### src/rtl/uart_tx_fifo_if.sv
// Write-side bundle for uart_tx_fifo: byte strobe from the producer, FIFO status back.
interface uart_tx_fifo_if #(
    parameter int ADDR_W = 3
);
    logic              i_wr_en;
    logic [7:0]        i_wr_byte;
    logic              o_full;
    logic              o_empty;
    logic [ADDR_W:0]   o_count;
    logic              o_overflow;

    modport master (
        output i_wr_en, i_wr_byte,
        input  o_full, o_empty, o_count, o_overflow
    );

    modport slave (
        input  i_wr_en, i_wr_byte,
        output o_full, o_empty, o_count, o_overflow
    );
endinterface

### src/rtl/uart_tx_fifo.sv
// Buffered 8N1/8N2 UART transmitter: a small circular FIFO feeding a
// START/DATA/STOP serializer that drains queued bytes back-to-back.
module uart_tx_fifo #(
    parameter int CLKS_PER_BIT = 434,
    parameter int FIFO_DEPTH   = 8,
    parameter int ADDR_W       = 3,
    parameter int STOP_BITS    = 1
) (
    input  logic          i_clk,
    input  logic          i_rst,
    uart_tx_fifo_if.slave io_wr,
    output logic          o_dataline,
    output logic          o_busy,
    output logic          o_send_complete
);
    localparam int                BAUD_W     = $clog2(CLKS_PER_BIT);
    localparam logic [BAUD_W-1:0] BAUD_LAST  = BAUD_W'(CLKS_PER_BIT - 1);
    localparam logic [ADDR_W:0]   COUNT_FULL = (ADDR_W + 1)'(FIFO_DEPTH);
    localparam logic              STOP_LAST  = 1'(STOP_BITS - 1);

    typedef enum logic [1:0] {
        S_IDLE,
        S_START,
        S_DATA,
        S_STOP
    } state_t;

    state_t              r_state;
    state_t              w_state_next;
    logic [7:0]          r_mem [FIFO_DEPTH];
    logic [ADDR_W-1:0]   r_wr_ptr;
    logic [ADDR_W-1:0]   r_rd_ptr;
    logic [ADDR_W:0]     r_count;
    logic                r_full;
    logic                r_empty;
    logic                r_overflow;
    logic [7:0]          r_shift;
    logic [2:0]          r_bit_idx;
    logic [BAUD_W-1:0]   r_baud;
    logic                r_stop_idx;
    logic                w_pop;
    logic                w_push;
    logic                w_baud_last;

    // Pop keys off the registered empty flag, so a byte written into an idle
    // FIFO starts its frame two edges after the write.
    assign w_pop       = (r_state == S_IDLE) && !r_empty;
    assign w_push      = io_wr.i_wr_en && ((r_count != COUNT_FULL) || w_pop);
    assign w_baud_last = (r_baud == BAUD_LAST);

    assign io_wr.o_full     = r_full;
    assign io_wr.o_empty    = r_empty;
    assign io_wr.o_count    = r_count;
    assign io_wr.o_overflow = r_overflow;

    always_ff @(posedge i_clk) begin
        if (i_rst) begin
            r_wr_ptr   <= '0;
            r_rd_ptr   <= '0;
            r_count    <= '0;
            r_full     <= 1'b0;
            r_empty    <= 1'b1;
            r_overflow <= 1'b0;
        end else begin
            if (w_push) begin
                r_wr_ptr <= r_wr_ptr + ADDR_W'(1);
            end
            if (w_pop) begin
                r_rd_ptr <= r_rd_ptr + ADDR_W'(1);
            end
            if (w_push && !w_pop) begin
                r_count <= r_count + (ADDR_W + 1)'(1);
            end else if (!w_push && w_pop) begin
                r_count <= r_count - (ADDR_W + 1)'(1);
            end
            r_full     <= (r_count == COUNT_FULL);
            r_empty    <= (r_count == '0);
            r_overflow <= io_wr.i_wr_en && !w_push;
        end
    end

    always_ff @(posedge i_clk) begin
        if (w_push) begin
            r_mem[r_wr_ptr] <= io_wr.i_wr_byte;
        end
    end

    always_ff @(posedge i_clk) begin
        if (i_rst) begin
            r_state    <= S_IDLE;
            r_shift    <= '0;
            r_bit_idx  <= '0;
            r_baud     <= '0;
            r_stop_idx <= 1'b0;
        end else begin
            r_state <= w_state_next;
            if (w_pop) begin
                r_shift    <= r_mem[r_rd_ptr];
                r_bit_idx  <= '0;
                r_baud     <= '0;
                r_stop_idx <= 1'b0;
            end else if (r_state != S_IDLE) begin
                r_baud <= w_baud_last ? '0 : r_baud + BAUD_W'(1);
                if (w_baud_last && (r_state == S_DATA)) begin
                    r_shift   <= {1'b0, r_shift[7:1]};
                    r_bit_idx <= r_bit_idx + 3'd1;
                end
                if (w_baud_last && (r_state == S_STOP)) begin
                    r_stop_idx <= ~r_stop_idx;
                end
            end
        end
    end

    always_comb begin
        w_state_next    = r_state;
        o_dataline      = 1'b1;
        o_busy          = 1'b1;
        o_send_complete = 1'b0;
        unique case (r_state)
            S_IDLE: begin
                o_busy = 1'b0;
                if (!r_empty) begin
                    w_state_next = S_START;
                end
            end
            S_START: begin
                o_dataline = 1'b0;
                if (w_baud_last) begin
                    w_state_next = S_DATA;
                end
            end
            S_DATA: begin
                o_dataline = r_shift[0];
                if (w_baud_last && (r_bit_idx == 3'd7)) begin
                    w_state_next = S_STOP;
                end
            end
            S_STOP: begin
                if (w_baud_last && (r_stop_idx == STOP_LAST)) begin
                    o_send_complete = 1'b1;
                    w_state_next    = S_IDLE;
                end
            end
            default: w_state_next = S_IDLE;
        endcase
    end
endmodule

### src/flat_wrapper.sv
// flat-port wrapper written by rule: the top's interface ports become plain ports
module uart_tx_fifo_flat 
#(
    parameter int CLKS_PER_BIT = 434,
    parameter int FIFO_DEPTH   = 8,
    parameter int ADDR_W       = 3,
    parameter int STOP_BITS    = 1
)
  (i_clk, i_rst, o_dataline, o_busy, o_send_complete, io_wr_i_wr_en, io_wr_i_wr_byte, io_wr_o_full, io_wr_o_empty, io_wr_o_count, io_wr_o_overflow);
  uart_tx_fifo_if #(.ADDR_W(ADDR_W)) io_wr_i ();
  input  logic i_clk;
  input  logic i_rst;
  output logic o_dataline;
  output logic o_busy;
  output logic o_send_complete;
  input wire logic [$bits(io_wr_i.i_wr_en)-1:0] io_wr_i_wr_en;
  input wire logic [$bits(io_wr_i.i_wr_byte)-1:0] io_wr_i_wr_byte;
  output wire logic [$bits(io_wr_i.o_full)-1:0] io_wr_o_full;
  output wire logic [$bits(io_wr_i.o_empty)-1:0] io_wr_o_empty;
  output wire logic [$bits(io_wr_i.o_count)-1:0] io_wr_o_count;
  output wire logic [$bits(io_wr_i.o_overflow)-1:0] io_wr_o_overflow;
  assign io_wr_i.i_wr_en = io_wr_i_wr_en;
  assign io_wr_i.i_wr_byte = io_wr_i_wr_byte;
  assign io_wr_o_full = io_wr_i.o_full;
  assign io_wr_o_empty = io_wr_i.o_empty;
  assign io_wr_o_count = io_wr_i.o_count;
  assign io_wr_o_overflow = io_wr_i.o_overflow;
  uart_tx_fifo #(.CLKS_PER_BIT(CLKS_PER_BIT), .FIFO_DEPTH(FIFO_DEPTH), .ADDR_W(ADDR_W), .STOP_BITS(STOP_BITS)) u_core (.i_clk(i_clk), .i_rst(i_rst), .io_wr(io_wr_i), .o_dataline(o_dataline), .o_busy(o_busy), .o_send_complete(o_send_complete));
endmodule
### config.mk
export PLATFORM = asap7
export DESIGN_NAME = uart_tx_fifo_flat
export DESIGN_NICKNAME = d
export VERILOG_FILES = /design/src/rtl/uart_tx_fifo_if.sv /design/src/rtl/uart_tx_fifo.sv /design/src/flat_wrapper.sv
export SDC_FILE = /design/constraint.sdc
export NUM_CORES = 1
export LEC_CHECK = 0
export BUFFER_PORTS_ARGS = -buffer_cell BUFx2_ASAP7_75t_R
export CORE_ASPECT_RATIO = 0.75
export CORE_MARGIN = 1
export CORE_UTILIZATION = 47
export CORNER = WC
export DETAILED_ROUTE_END_ITERATION = 10
export GPL_TIMING_DRIVEN = 0
export PLACE_DENSITY = 0.72
export SETUP_SLACK_MARGIN = 20.0
export SYNTH_ARGS = -nofsm -noshare
export SYNTH_HDL_FRONTEND = slang
export SYNTH_SLANG_ARGS = --single-unit
export TNS_END_PERCENT = 5
### constraint.sdc
# times in ps, capacitances in fF
create_clock -name i_clk -period 600 [get_ports i_clk]
set_clock_uncertainty 15 [all_clocks]
set_input_delay 30 -clock i_clk [delete_from_list [all_inputs] [get_ports i_clk]]
set_output_delay 30 -clock i_clk [all_outputs]
set_load 0.5 [all_outputs]
==> results by group, run 1 <==
Worst setup path
  • Reg-to-reg slack, setup: 93 ps
  • Worst Setup SP: u_core.r_baud[5]$_SDFFE_PP0P_
  • Worst r2r dst: u_core.io_wr.o_count[2]$_SDFFE_PP0P_
  • Crit path cell chain: OR5x1, OR4x1, OR3x1, INVx1, BUFx2
  • Startpoint Class: flop
  • Peak per-stage delay on the critical path: 106 ps
  • R2r worst-path depth: 9
  • Crit-path max FO: 4
  • Crit path max-delay cell type: DFFHQNx1
  • FF-to-FF Start: u_core.r_state[0]$_SDFFE_PP0P_
  • Crit end category: primary output
  • Data required, critical path: 555 ps
  • Crit path kind: reg -> out
  • Worst Path Arrival: 481 ps

Global route
  • GRT Residual Overflow: 0
  • Vias in the first global route: 4230
  • First-pass GRT wire length: 2040 µm
  • Largest net degree at the start of global routing: 16
  • Total track usage: 7.94%

Placed design
  • Area of placed instances: 72.9 µm²
  • Port Buf Inserts: 19
  • GPL Wtd Cong: 0.532
  • HPWL after DPL: 901 µm

Run
  • Max-cap violations: 0

Synthesis
  • Syn_nets: 539
  • Yosys cell types: 37
  • Count leader, synth: DFFHQNx1
  • Synth cell count leaders: DFFHQNx1, NAND2x1, NOR2x1
  • Share of the synthesized area in the top cell type: 43.4%
  • Yosys warns: 1
  • Ranking of synthesized cells by area: DFFHQNx1, NAND2x1, OA21x2
  • Mapped Cells: 527
  • Sequential element share of the synthesized area: 43.4%
  • Post-synth top flop: DFFHQNx1
  • FF+latch count, synth: 103
  • Post-synth ARST share: 0%
  • Avg Cell Area, Syn: 0.131 µm²
  • Synth area leader: DFFHQNx1
  • Mapped Area: 69.3 µm²

STA
  • Slew margin rel.: 61.3%
  • WHS: 8.39 ps
  • Final Critical Period: 526 ps
  • Slew Viols, Final: 0
  • Tcrit/Tclk final: 87.7%
  • RSZ-0062 raised after global routing: false
  • Final setup fails: 0
  • Max Freq: 1900 MHz
  • Setup TNS Final: 0 ps
  • Final hold vios: 0
  • Worst Tran Pin Value: 124 ps

Detailed routing
  • DRC Markers: 0
  • Avg Vias per Cell: 7.03
  • ANT nets after route: 0
  • DR pass1 iterations: 3
  • Total vias in the final route: 4631
  • DRT iter0 DRCs: 147
  • Drt total wl: 1270 µm
  • Average wire per standard cell: 1.93 µm

Clock network
  • CTS Sinks: 103
  • Post-CTS sizing: 0
  • CTS buffer count: 9
  • Maximum buffer depth of the clock tree: 2
  • Clk root buf: BUFx4
  • Worst skew pair latency: 98 ps
  • Buffer count from post-CTS setup fixing: 0
  • Clock Pin Slew Worst Setup and Hold Paths: 43 ps
  • CTS tree: built
  • H-tree depth: 3

Worst hold path
  • Hold path startpoint: i_rst
  • Hold WC Path Type: in -> reg
  • WHS Path Cells: 4
  • Worst Hold Endpoint: u_core.r_shift[6]$_SDFFE_PP0P_

Cells and area
  • Final instance area: 76.1 µm²
  • Nets: 590
  • Share of layout cells above drive strength 1: 34.5%
  • Area grow syn2layout: 9.89%
  • ANT cells: 0

Pwr
  • Power per Cell Area: 6740 nW/µm²
  • Worst VDD drop: 2010 µV
  • P_leak: 0.908 µW
  • Power Total: 513 µW

Outcome
  • Status: finished, final reports clean

Die
  • Die Wd: 16.0 µm
  • Top Ports: 21
  • Starting density of the core: 48.3%
  • Site Rows: 38
  • Die Height: 12.5 µm
  • Die area: 200 µm²
  • Core area: 143 µm²
[worst max path at each step]
stage | depth (start not counted) | end | slack (ps)
CTS | 5 | o_send_complete | 74
detailed placement | 9 | u_core.io_wr.o_count[2]$_SDFFE_PP0P_ | 98
finish | 5 | o_send_complete | 74
global placement | 9 | u_core.io_wr.o_count[2]$_SDFFE_PP0P_ | 108
floorplan | 7 | u_core.r_baud[8]$_SDFFE_PP0P_ | 131
global route | 5 | o_send_complete | 54
[area by class of cell]
type / count / area (µm²)
Buffer: 33 / 2.81
Clock buffer: 15 / 1.62
Clock inverter: 1 / 0.102
Fill cell: 742 / 67.4
Inverter: 43 / 1.90
Multi-Input combinational cell: 348 / 34.5
Sequential cell: 103 / 30.0
Tap cell: 76 / 2.22
Timing Repair Buffer: 40 / 2.92
[cell families after synthesis]
kind of cell,after synthesis,share of synthesized area [%]
AOI/OAI and AO/OA,124,19.4
xor gates and xnor gates,11,2.55
adders and majority gates,1,0.295
buffers and inverters,76,6.80
DFF,103,43.4
and+or+nand+nor,212,27.6
[per-stage QoR]
stage | utilization, % | instances | worst slack, ps
finish | 53.0 | 659 | 73.8
global route | 53.0 | 659 | 54.4
CTS | 53.0 | 659 | 73.8
detailed placement | 50.8 | 622 | 97.9
global placement | 50.8 | 622 | 108
floorplan | - | 527 | 131
[timing repair]
action | CTS | global route
endpoints found under the hold margin | 73 | 0
endpoints found under the setup margin | 0 | 0
hold buffers | 21 | 0
[sequential cells by signal (all words and copies together) (netlist names), named ones only]
register	count
u_core.r_rd_ptr	3
u_core.r_state	2
u_core.io_wr.o_full	1
u_core.r_shift	8
u_core.r_wr_ptr	3
u_core.io_wr.o_empty	1
u_core.r_bit_idx	3
u_core.r_baud	9
u_core.r_stop_idx	1
u_core.io_wr.o_count	4
u_core.io_wr.o_overflow	1
u_core.r_mem	64
[worst max-delay path: cells and delay by family (launching register included)]
kind / cells / cell delay [ps]
simple gates: 3 / 230
flops: 1 / 106
buf+inv: 2 / 46
[power by group]
group / total [µW] / internal (µW) / switching (µW)
Clock: 88.0 / 37.1 / 50.9
Combinational: 171 / 93.5 / 77.3
Sequential: 253 / 224 / 28.8
[routing by layer]
layer  vias up  GRT usage (%)  wire length, µm
M7           -              0                0
M6           0              0                0
M5           0           1.48               24
M4          21           2.80              105
M3         180           14.5              569
M2        2568           20.0              570
M1        1862              -                -
[layout by cell type (no fill, tap or decap), types with 3 or more instances in the layout]
| cell type | n |
|---|---|
| OR4x1 | 9 |
| XNOR2x2 | 7 |
| AND3x1 | 25 |
| BUFx3 | 18 |
| OAI21x1 | 3 |
| AO33x2 | 6 |
| BUFx4f | 3 |
| AND2x2 | 25 |
| BUFx4 | 9 |
| DFFHQNx1 | 103 |
| BUFx2 | 55 |
| XOR2x2 | 4 |
| INVx1 | 42 |
| OA21x2 | 41 |
| NAND2x1 | 81 |
| AO21x1 | 40 |
| OA211x2 | 20 |
| AO221x1 | 5 |
| NOR2x1 | 46 |
| OR3x1 | 15 |
Power figures use the tool's default switching activity.
==> run 2, diff against run 1 <==
==> constraint.sdc (replaced) <==
# times in ps, capacitances in fF
create_clock -name i_clk -period 600 [get_ports i_clk]
set_clock_uncertainty 15 [all_clocks]
set_input_delay 60 -clock i_clk [delete_from_list [all_inputs] [get_ports i_clk]]
set_output_delay 60 -clock i_clk [all_outputs]
set_load 0.5 [all_outputs]
==> run 2 against run 1 <==
Effect of this change:
- register-to-register slack about the same
- sequential cell count unchanged
- sequential power barely moved
- combinational power hardly changed
- first-iteration DRC count fell by 5.4%
- critical path depth unchanged
- clock-buffer cell count did not move
- critical path type unchanged
- die area did not move
- total power fell by 0.14%
==> results by group, run 2 (synthesized netlist as in run 1, its figures left out) <==
Placed design
  • Placed cells: 622 (unchanged)
  • GPL Wtd Cong: 0.532 (unchanged)
  • Port Buf Inserts: 19 (unchanged)
  • HPWL after DPL: 901 µm (unchanged)

STA
  • Max Freq: 1800 MHz (-5.2%)
  • Tcrit/Tclk final: 92.6% (+4.9 points)
  • Setup TNS Final: 0 ps (unchanged)
  • Slew Viols, Final: 0 (unchanged)
  • Final Critical Period: 555 ps (+29.1 ps)
  • Slew margin rel.: 60.9% (-0.36 points)
  • Worst Tran Pin Value: 125 ps (+1.16 ps)
  • RSZ-0062 raised after global routing: false
  • Final setup fails: 0 (unchanged)
  • Final hold vios: 0 (unchanged)
  • WHS: 13.7 ps (+5.31 ps)

Pwr
  • Worst VDD drop: 2010 µV (+0.32%)
  • Power per Cell Area: 6790 nW/µm² (+0.83%)
  • P_leak: 0.897 µW (-1.2%)
  • Power Total: 512 µW (-0.14%)

Die
  • Die Wd: 16.0 µm (unchanged)
  • Core area: 143 µm² (unchanged)
  • Site Rows: 38 (unchanged)
  • Top Ports: 21 (unchanged)
  • Die area: 200 µm² (unchanged)
  • Starting density of the core: 48.3% (unchanged)
  • Die Height: 12.5 µm (unchanged)

Worst setup path
  • Worst Path Arrival: 480 ps (about the same)
  • Data required, critical path: 525 ps (-30 ps)
  • Crit end category: primary output
  • Crit path cell chain: OR5x1, OR4x1, OR3x1, INVx1, BUFx2
  • Crit path kind: reg -> out
  • Crit-path max FO: 4 (unchanged)
  • Crit path max-delay cell type: DFFHQNx1
  • Startpoint Class: flop
  • Peak per-stage delay on the critical path: 106 ps (about the same)

Cells and area
  • Final std cells w/o fill: 649 (-1.5%)
  • Multi-input logic area: 34.5 µm² (unchanged)
  • Largest reg by FF count: u_core.r_mem
  • Sequential cell area: 30.0 µm² (unchanged)
  • Area grow syn2layout: 8.84%
  • Share of layout cells above drive strength 1: 33.3% (-1.1 points)
  • Commonest cells after routing, fill and taps aside: DFFHQNx1, NAND2x1, NOR2x1
  • Most common cell after layout, fill and taps aside: DFFHQNx1
  • Fill count: 742 (unchanged)
  • Top Registers: u_core.r_mem: 64 flops, u_core.r_baud: 9 flops, u_core.r_shift: 8 flops
  • Nets: 580 (-1.7%)
  • Utilization after layout: 52.5% (-0.51 points)
  • ANT cells: 0 (unchanged)
  • Max reg flops: 64 (unchanged)

Detailed routing
  • DRT iter0 DRCs: 139 (-5.4%)
  • Total vias in the final route: 4563 (-1.5%)
  • DRC Markers: 0 (unchanged)
  • Average wire per standard cell: 1.93 µm (+0.10%)
  • ANT nets after route: 0 (unchanged)
  • DR pass1 iterations: 4 (+1)
  • Avg Vias per Cell: 7.03 (about the same)
  • Drt total wl: 1250 µm (-1.4%)

Clock network
  • Buffer count from post-CTS setup fixing: 0 (unchanged)
  • Worst skew pair latency: 98 ps (about the same)
  • CTS buffer count: 9 (unchanged)
  • H-tree depth: 3 (unchanged)
  • Maximum buffer depth of the clock tree: 2 (unchanged)
  • CTS Sinks: 103 (unchanged)
  • CTS tree: built
  • Clock Pin Slew Worst Setup and Hold Paths: 44 ps (about the same)
  • Clk root buf: BUFx4
  • Post-CTS sizing: 0 (unchanged)

Global route
  • First-pass GRT wire length: 2010 µm (-1.5%)
  • GRT Residual Overflow: 0 (unchanged)
  • Vias in the first global route: 4194 (-0.85%)
  • Total track usage: 7.82% (-0.12 points)
  • Largest net degree at the start of global routing: 16 (unchanged)

Outcome
  • Status: finished, final reports clean

Worst hold path
  • Hold WC Path Type: in -> reg

Run
  • Max-cap violations: 0 (unchanged)
run 2: through the flow:
| step | instance area, µm² | worst slack [ps] |
|---|---|---|
| finish | 75.4 | 44.7 |
| global route | 75.4 | 24.4 |
| CTS | 75.3 | 43.8 |
| detailed placement | 72.9 | 97.9 |
| global placement | 72.9 | 108 |
| floorplan | 69.3 | 131 |
run 2: cell type report:
class,count,share of cell area [%]
clock inverter,1,0.135
inverter,43,2.51
multi-input combinational,348,45.8
buffer,33,3.73
sequential,103,39.8
timing repair buffer,30,2.90
clock buffer,15,2.15
tap,76,2.94
run 2: path summary, 6_finish.rpt:
| path | startpoint | to | slack [ps] | cells past startpoint |
|---|---|---|---|---|
| worst max register to register | u_core.r_state[0]$_SDFFE_PP0P_ | u_core.io_wr.o_count[2]$_SDFFE_PP0P_ | 93 | 9 |
| worst max-delay path | u_core.r_baud[5]$_SDFFE_PP0P_ | o_send_complete | 45 | 5 |
| worst min-delay path | i_rst | u_core.r_shift[6]$_SDFFE_PP0P_ | 14 | 3 |
| worst min register to register | u_core.r_shift[6]$_SDFFE_PP0P_ | u_core.r_shift[6]$_SDFFE_PP0P_ | 76 | 1 |
run 2: where the power goes:
group / switching (µW) / internal [µW] / total, µW
combinational: 77.0 / 92.9 / 170
clock: 51.2 / 37.1 / 88.3
sequential: 28.8 / 224 / 253
run 2: repair_timing:
item / CTS / global route
setup endpoints to repair: 0 / 0
hold endpoints to repair: 67 / 1
hold buffers: 10 / 1
run 2: layer usage:
layer	GRT usage [%]	vias to the layer above	wire length, µm
M1	-	1842	-
M6	0	0	0
M2	19.6	2504	556
M4	2.66	24	108
M7	0	-	0
M3	14.4	193	563
M5	1.48	0	24
run 2: worst max-delay path, delay by kind of cell (launching register included):
family	cells	cell delay [ps]
AND/OR/NAND/NOR	3	230
flip-flops	1	106
buffers and inverters	2	46
==> run 3, diff against run 2 <==
- BUFFER_PORTS_ARGS: -buffer_cell BUFx2_ASAP7_75t_R -> -buffer_cell BUFx4_ASAP7_75t_R
==> run 3 against run 2 <==
Effect of this change:
- global-route usage barely moved
- total power decreased by 0.55%
- first-iteration DRC count is 10% lower
- final cell count shrank 0.62%
- maximum frequency about the same
- worst hold slack better by 0.62 ps
- via count fell by 0.13%
- cell area up 0.37%
==> results by group, run 3 (synthesized netlist as in run 1, its figures left out) <==
Outcome
  • Status: finished, final reports clean

Global route
  • GRT Residual Overflow: 0 (unchanged)
  • Total track usage: 7.78% (-0.033 points)
  • Vias in the first global route: 4059 (-3.2%)
  • Largest net degree at the start of global routing: 15 (-1)
  • First-pass GRT wire length: 1980 µm (-1.5%)

Worst setup path
  • Startpoint Class: flop
  • CP endpoint: o_send_complete
  • R2r worst-path depth: 9 (unchanged)
  • Worst Setup SP: u_core.r_baud[5]$_SDFFE_PP0P_
  • Data required, critical path: 525 ps (about the same)
  • Worst Path Arrival: 480 ps (about the same)
  • FF-to-FF Start: u_core.r_state[0]$_SDFFE_PP0P_
  • Reg-to-reg slack, setup: 100 ps (+7 ps)
  • Peak per-stage delay on the critical path: 105 ps (-2 ps)
  • Crit path max-delay cell type: DFFHQNx1
  • Crit-path max FO: 4 (unchanged)
  • Crit end category: primary output
  • Crit path cell chain: OR5x1, OR4x1, OR3x1, INVx1, BUFx4
  • Crit path kind: reg -> out
  • Worst r2r dst: u_core.io_wr.o_count[2]$_SDFFE_PP0P_

Clock network
  • Clk root buf: BUFx4
  • Post-CTS sizing: 0 (unchanged)
  • Maximum buffer depth of the clock tree: 2 (unchanged)
  • Worst skew pair latency: 95 ps (-2 ps)
  • Clock Pin Slew Worst Setup and Hold Paths: 40 ps (-4 ps)
  • Buffer count from post-CTS setup fixing: 0 (unchanged)
  • CTS tree: built
  • CTS buffer count: 9 (unchanged)
  • CTS Hold Bufs: 8 (-2)
  • H-tree depth: 3 (unchanged)
  • CTS Sinks: 103 (unchanged)

STA
  • Tcrit/Tclk final: 92.5% (about the same)
  • Slew Viols, Final: 0 (unchanged)
  • Max Freq: 1800 MHz (about the same)
  • Slew margin rel.: 62.8% (+1.8 points)
  • Final setup fails: 0 (unchanged)
  • WHS: 14.3 ps (+0.623 ps)
  • Worst Tran Pin Value: 119 ps (-5.89 ps)
  • RSZ-0062 raised after global routing: false
  • Final Critical Period: 555 ps (-0.0260 ps)
  • Final hold vios: 0 (unchanged)
  • Setup TNS Final: 0 ps (unchanged)

Cells and area
  • ANT cells: 0 (unchanged)
  • Multi-input logic area: 34.5 µm² (unchanged)
  • Share of layout cells above drive strength 1: 32.9% (-0.47 points)
  • Most common cell after layout, fill and taps aside: DFFHQNx1
  • Max reg flops: 64 (unchanged)
  • Top Registers: u_core.r_mem: 64 flops, u_core.r_baud: 9 flops, u_core.r_shift: 8 flops
  • Largest reg by FF count: u_core.r_mem
  • Sequential cell area: 30.0 µm² (unchanged)
  • Area grow syn2layout: 9.24%
  • Final std cells w/o fill: 645 (-0.62%)
  • Fill count: 709 (-4.4%)
  • Nets: 579 (-0.17%)
  • Commonest cells after routing, fill and taps aside: DFFHQNx1, NAND2x1, NOR2x1
  • Utilization after layout: 52.7% (+0.19 points)

Run
  • Max-cap violations: 0 (unchanged)

Die
  • Top Ports: 21 (unchanged)
  • Starting density of the core: 48.3% (unchanged)
  • Die area: 200 µm² (unchanged)
  • Core area: 143 µm² (unchanged)
  • Die Height: 12.5 µm (unchanged)
  • Site Rows: 38 (unchanged)
  • Die Wd: 16.0 µm (unchanged)

Detailed routing
  • M4 routed WL: 92 µm (-15%)
  • DRT iter0 DRCs: 125 (-10%)
  • M2 Routed Length: 558 µm (+0.36%)
  • Drt total wl: 1240 µm (-0.96%)
  • M3 WL: 558 µm (-0.89%)
  • Total vias in the final route: 4557 (-0.13%)
  • Avg Vias per Cell: 7.07 (+0.49%)
  • DRC Markers: 0 (unchanged)
  • ANT nets after route: 0 (unchanged)
  • Average wire per standard cell: 1.92 µm (-0.35%)
  • DR pass1 iterations: 4 (unchanged)

Pwr
  • P_leak: 0.914 µW (+1.9%)
  • Worst VDD drop: 2000 µV (-0.52%)
  • Power Total: 509 µW (-0.55%)
  • Power per Cell Area: 6730 nW/µm² (-0.92%)

Placed design
  • GPL Wtd Cong: 0.534 (+0.36%)
  • Port Buf Inserts: 19 (unchanged)
  • HPWL after DPL: 899 µm (-0.24%)
  • Placed cells: 622 (unchanged)

Worst hold path
  • Hold WC Path Type: in -> reg
[run 3: per-stage QoR]
step / area [µm²] / setup slack, ps
2_1_floorplan: 69.3 / 131
3_3_place_gp: 73.4 / 108
3_5_place_dp: 73.4 / 100
4_1_cts: 75.5 / 42.3
5_1_grt: 75.7 / 24.0
6_report: 75.7 / 44.7
[run 3: final cells by class]
cell class / count / area share, %
multi-input combinational: 348 / 45.6
sequential: 103 / 39.7
buffer: 33 / 3.72
timing repair buffer: 29 / 3.53
tap: 76 / 2.93
inverter: 43 / 2.51
clock buffer: 13 / 2.00
[run 3: worst min path at each step]
| stage | from | to | slack, ps | depth (start not counted) |
|---|---|---|---|---|
| after floorplan | io_wr_i_wr_en | u_core.io_wr.o_overflow$_SDFF_PP0_ | 49 | 1 |
| after global placement | u_core.r_shift[6]$_SDFFE_PP0P_ | u_core.r_shift[6]$_SDFFE_PP0P_ | 74 | 1 |
| after detailed placement | u_core.r_shift[6]$_SDFFE_PP0P_ | u_core.r_shift[6]$_SDFFE_PP0P_ | 75 | 1 |
| after CTS | io_wr_i_wr_byte[1] | u_core.r_mem[2][1]$_DFFE_PP_ | 0.6 | 2 |
| after global routing | io_wr_i_wr_en | u_core.io_wr.o_overflow$_SDFF_PP0_ | 8 | 3 |
| final | io_wr_i_wr_en | u_core.io_wr.o_overflow$_SDFF_PP0_ | 14 | 3 |
[run 3: routing by layer]
layer | global-route usage (%) | vias to the layer above | part of all wire [%]
M5 | 1.97 | 0 | 2.4
M7 | 0 | - | 0
M6 | 0 | 0 | 0
M3 | 14.3 | 191 | 45
M2 | 19.5 | 2501 | 45
M4 | 2.26 | 28 | 7.4
M1 | - | 1837 | -
[run 3: report_power, final]
| part | internal [µW] | leakage, µW | switching (µW) | total [µW] |
|---|---|---|---|---|
| registers | 224 | 0.310 | 28.7 | 253 |
| clock network | 35.7 | 0.0262 | 47.1 | 82.9 |
| logic | 95.8 | 0.578 | 76.6 | 173 |
[run 3: critical path: cells and delay by family, from the launching register on]
kind          cells  cell delay (ps)
flops             1              105
simple gates      3              227
buf+inv           2               52
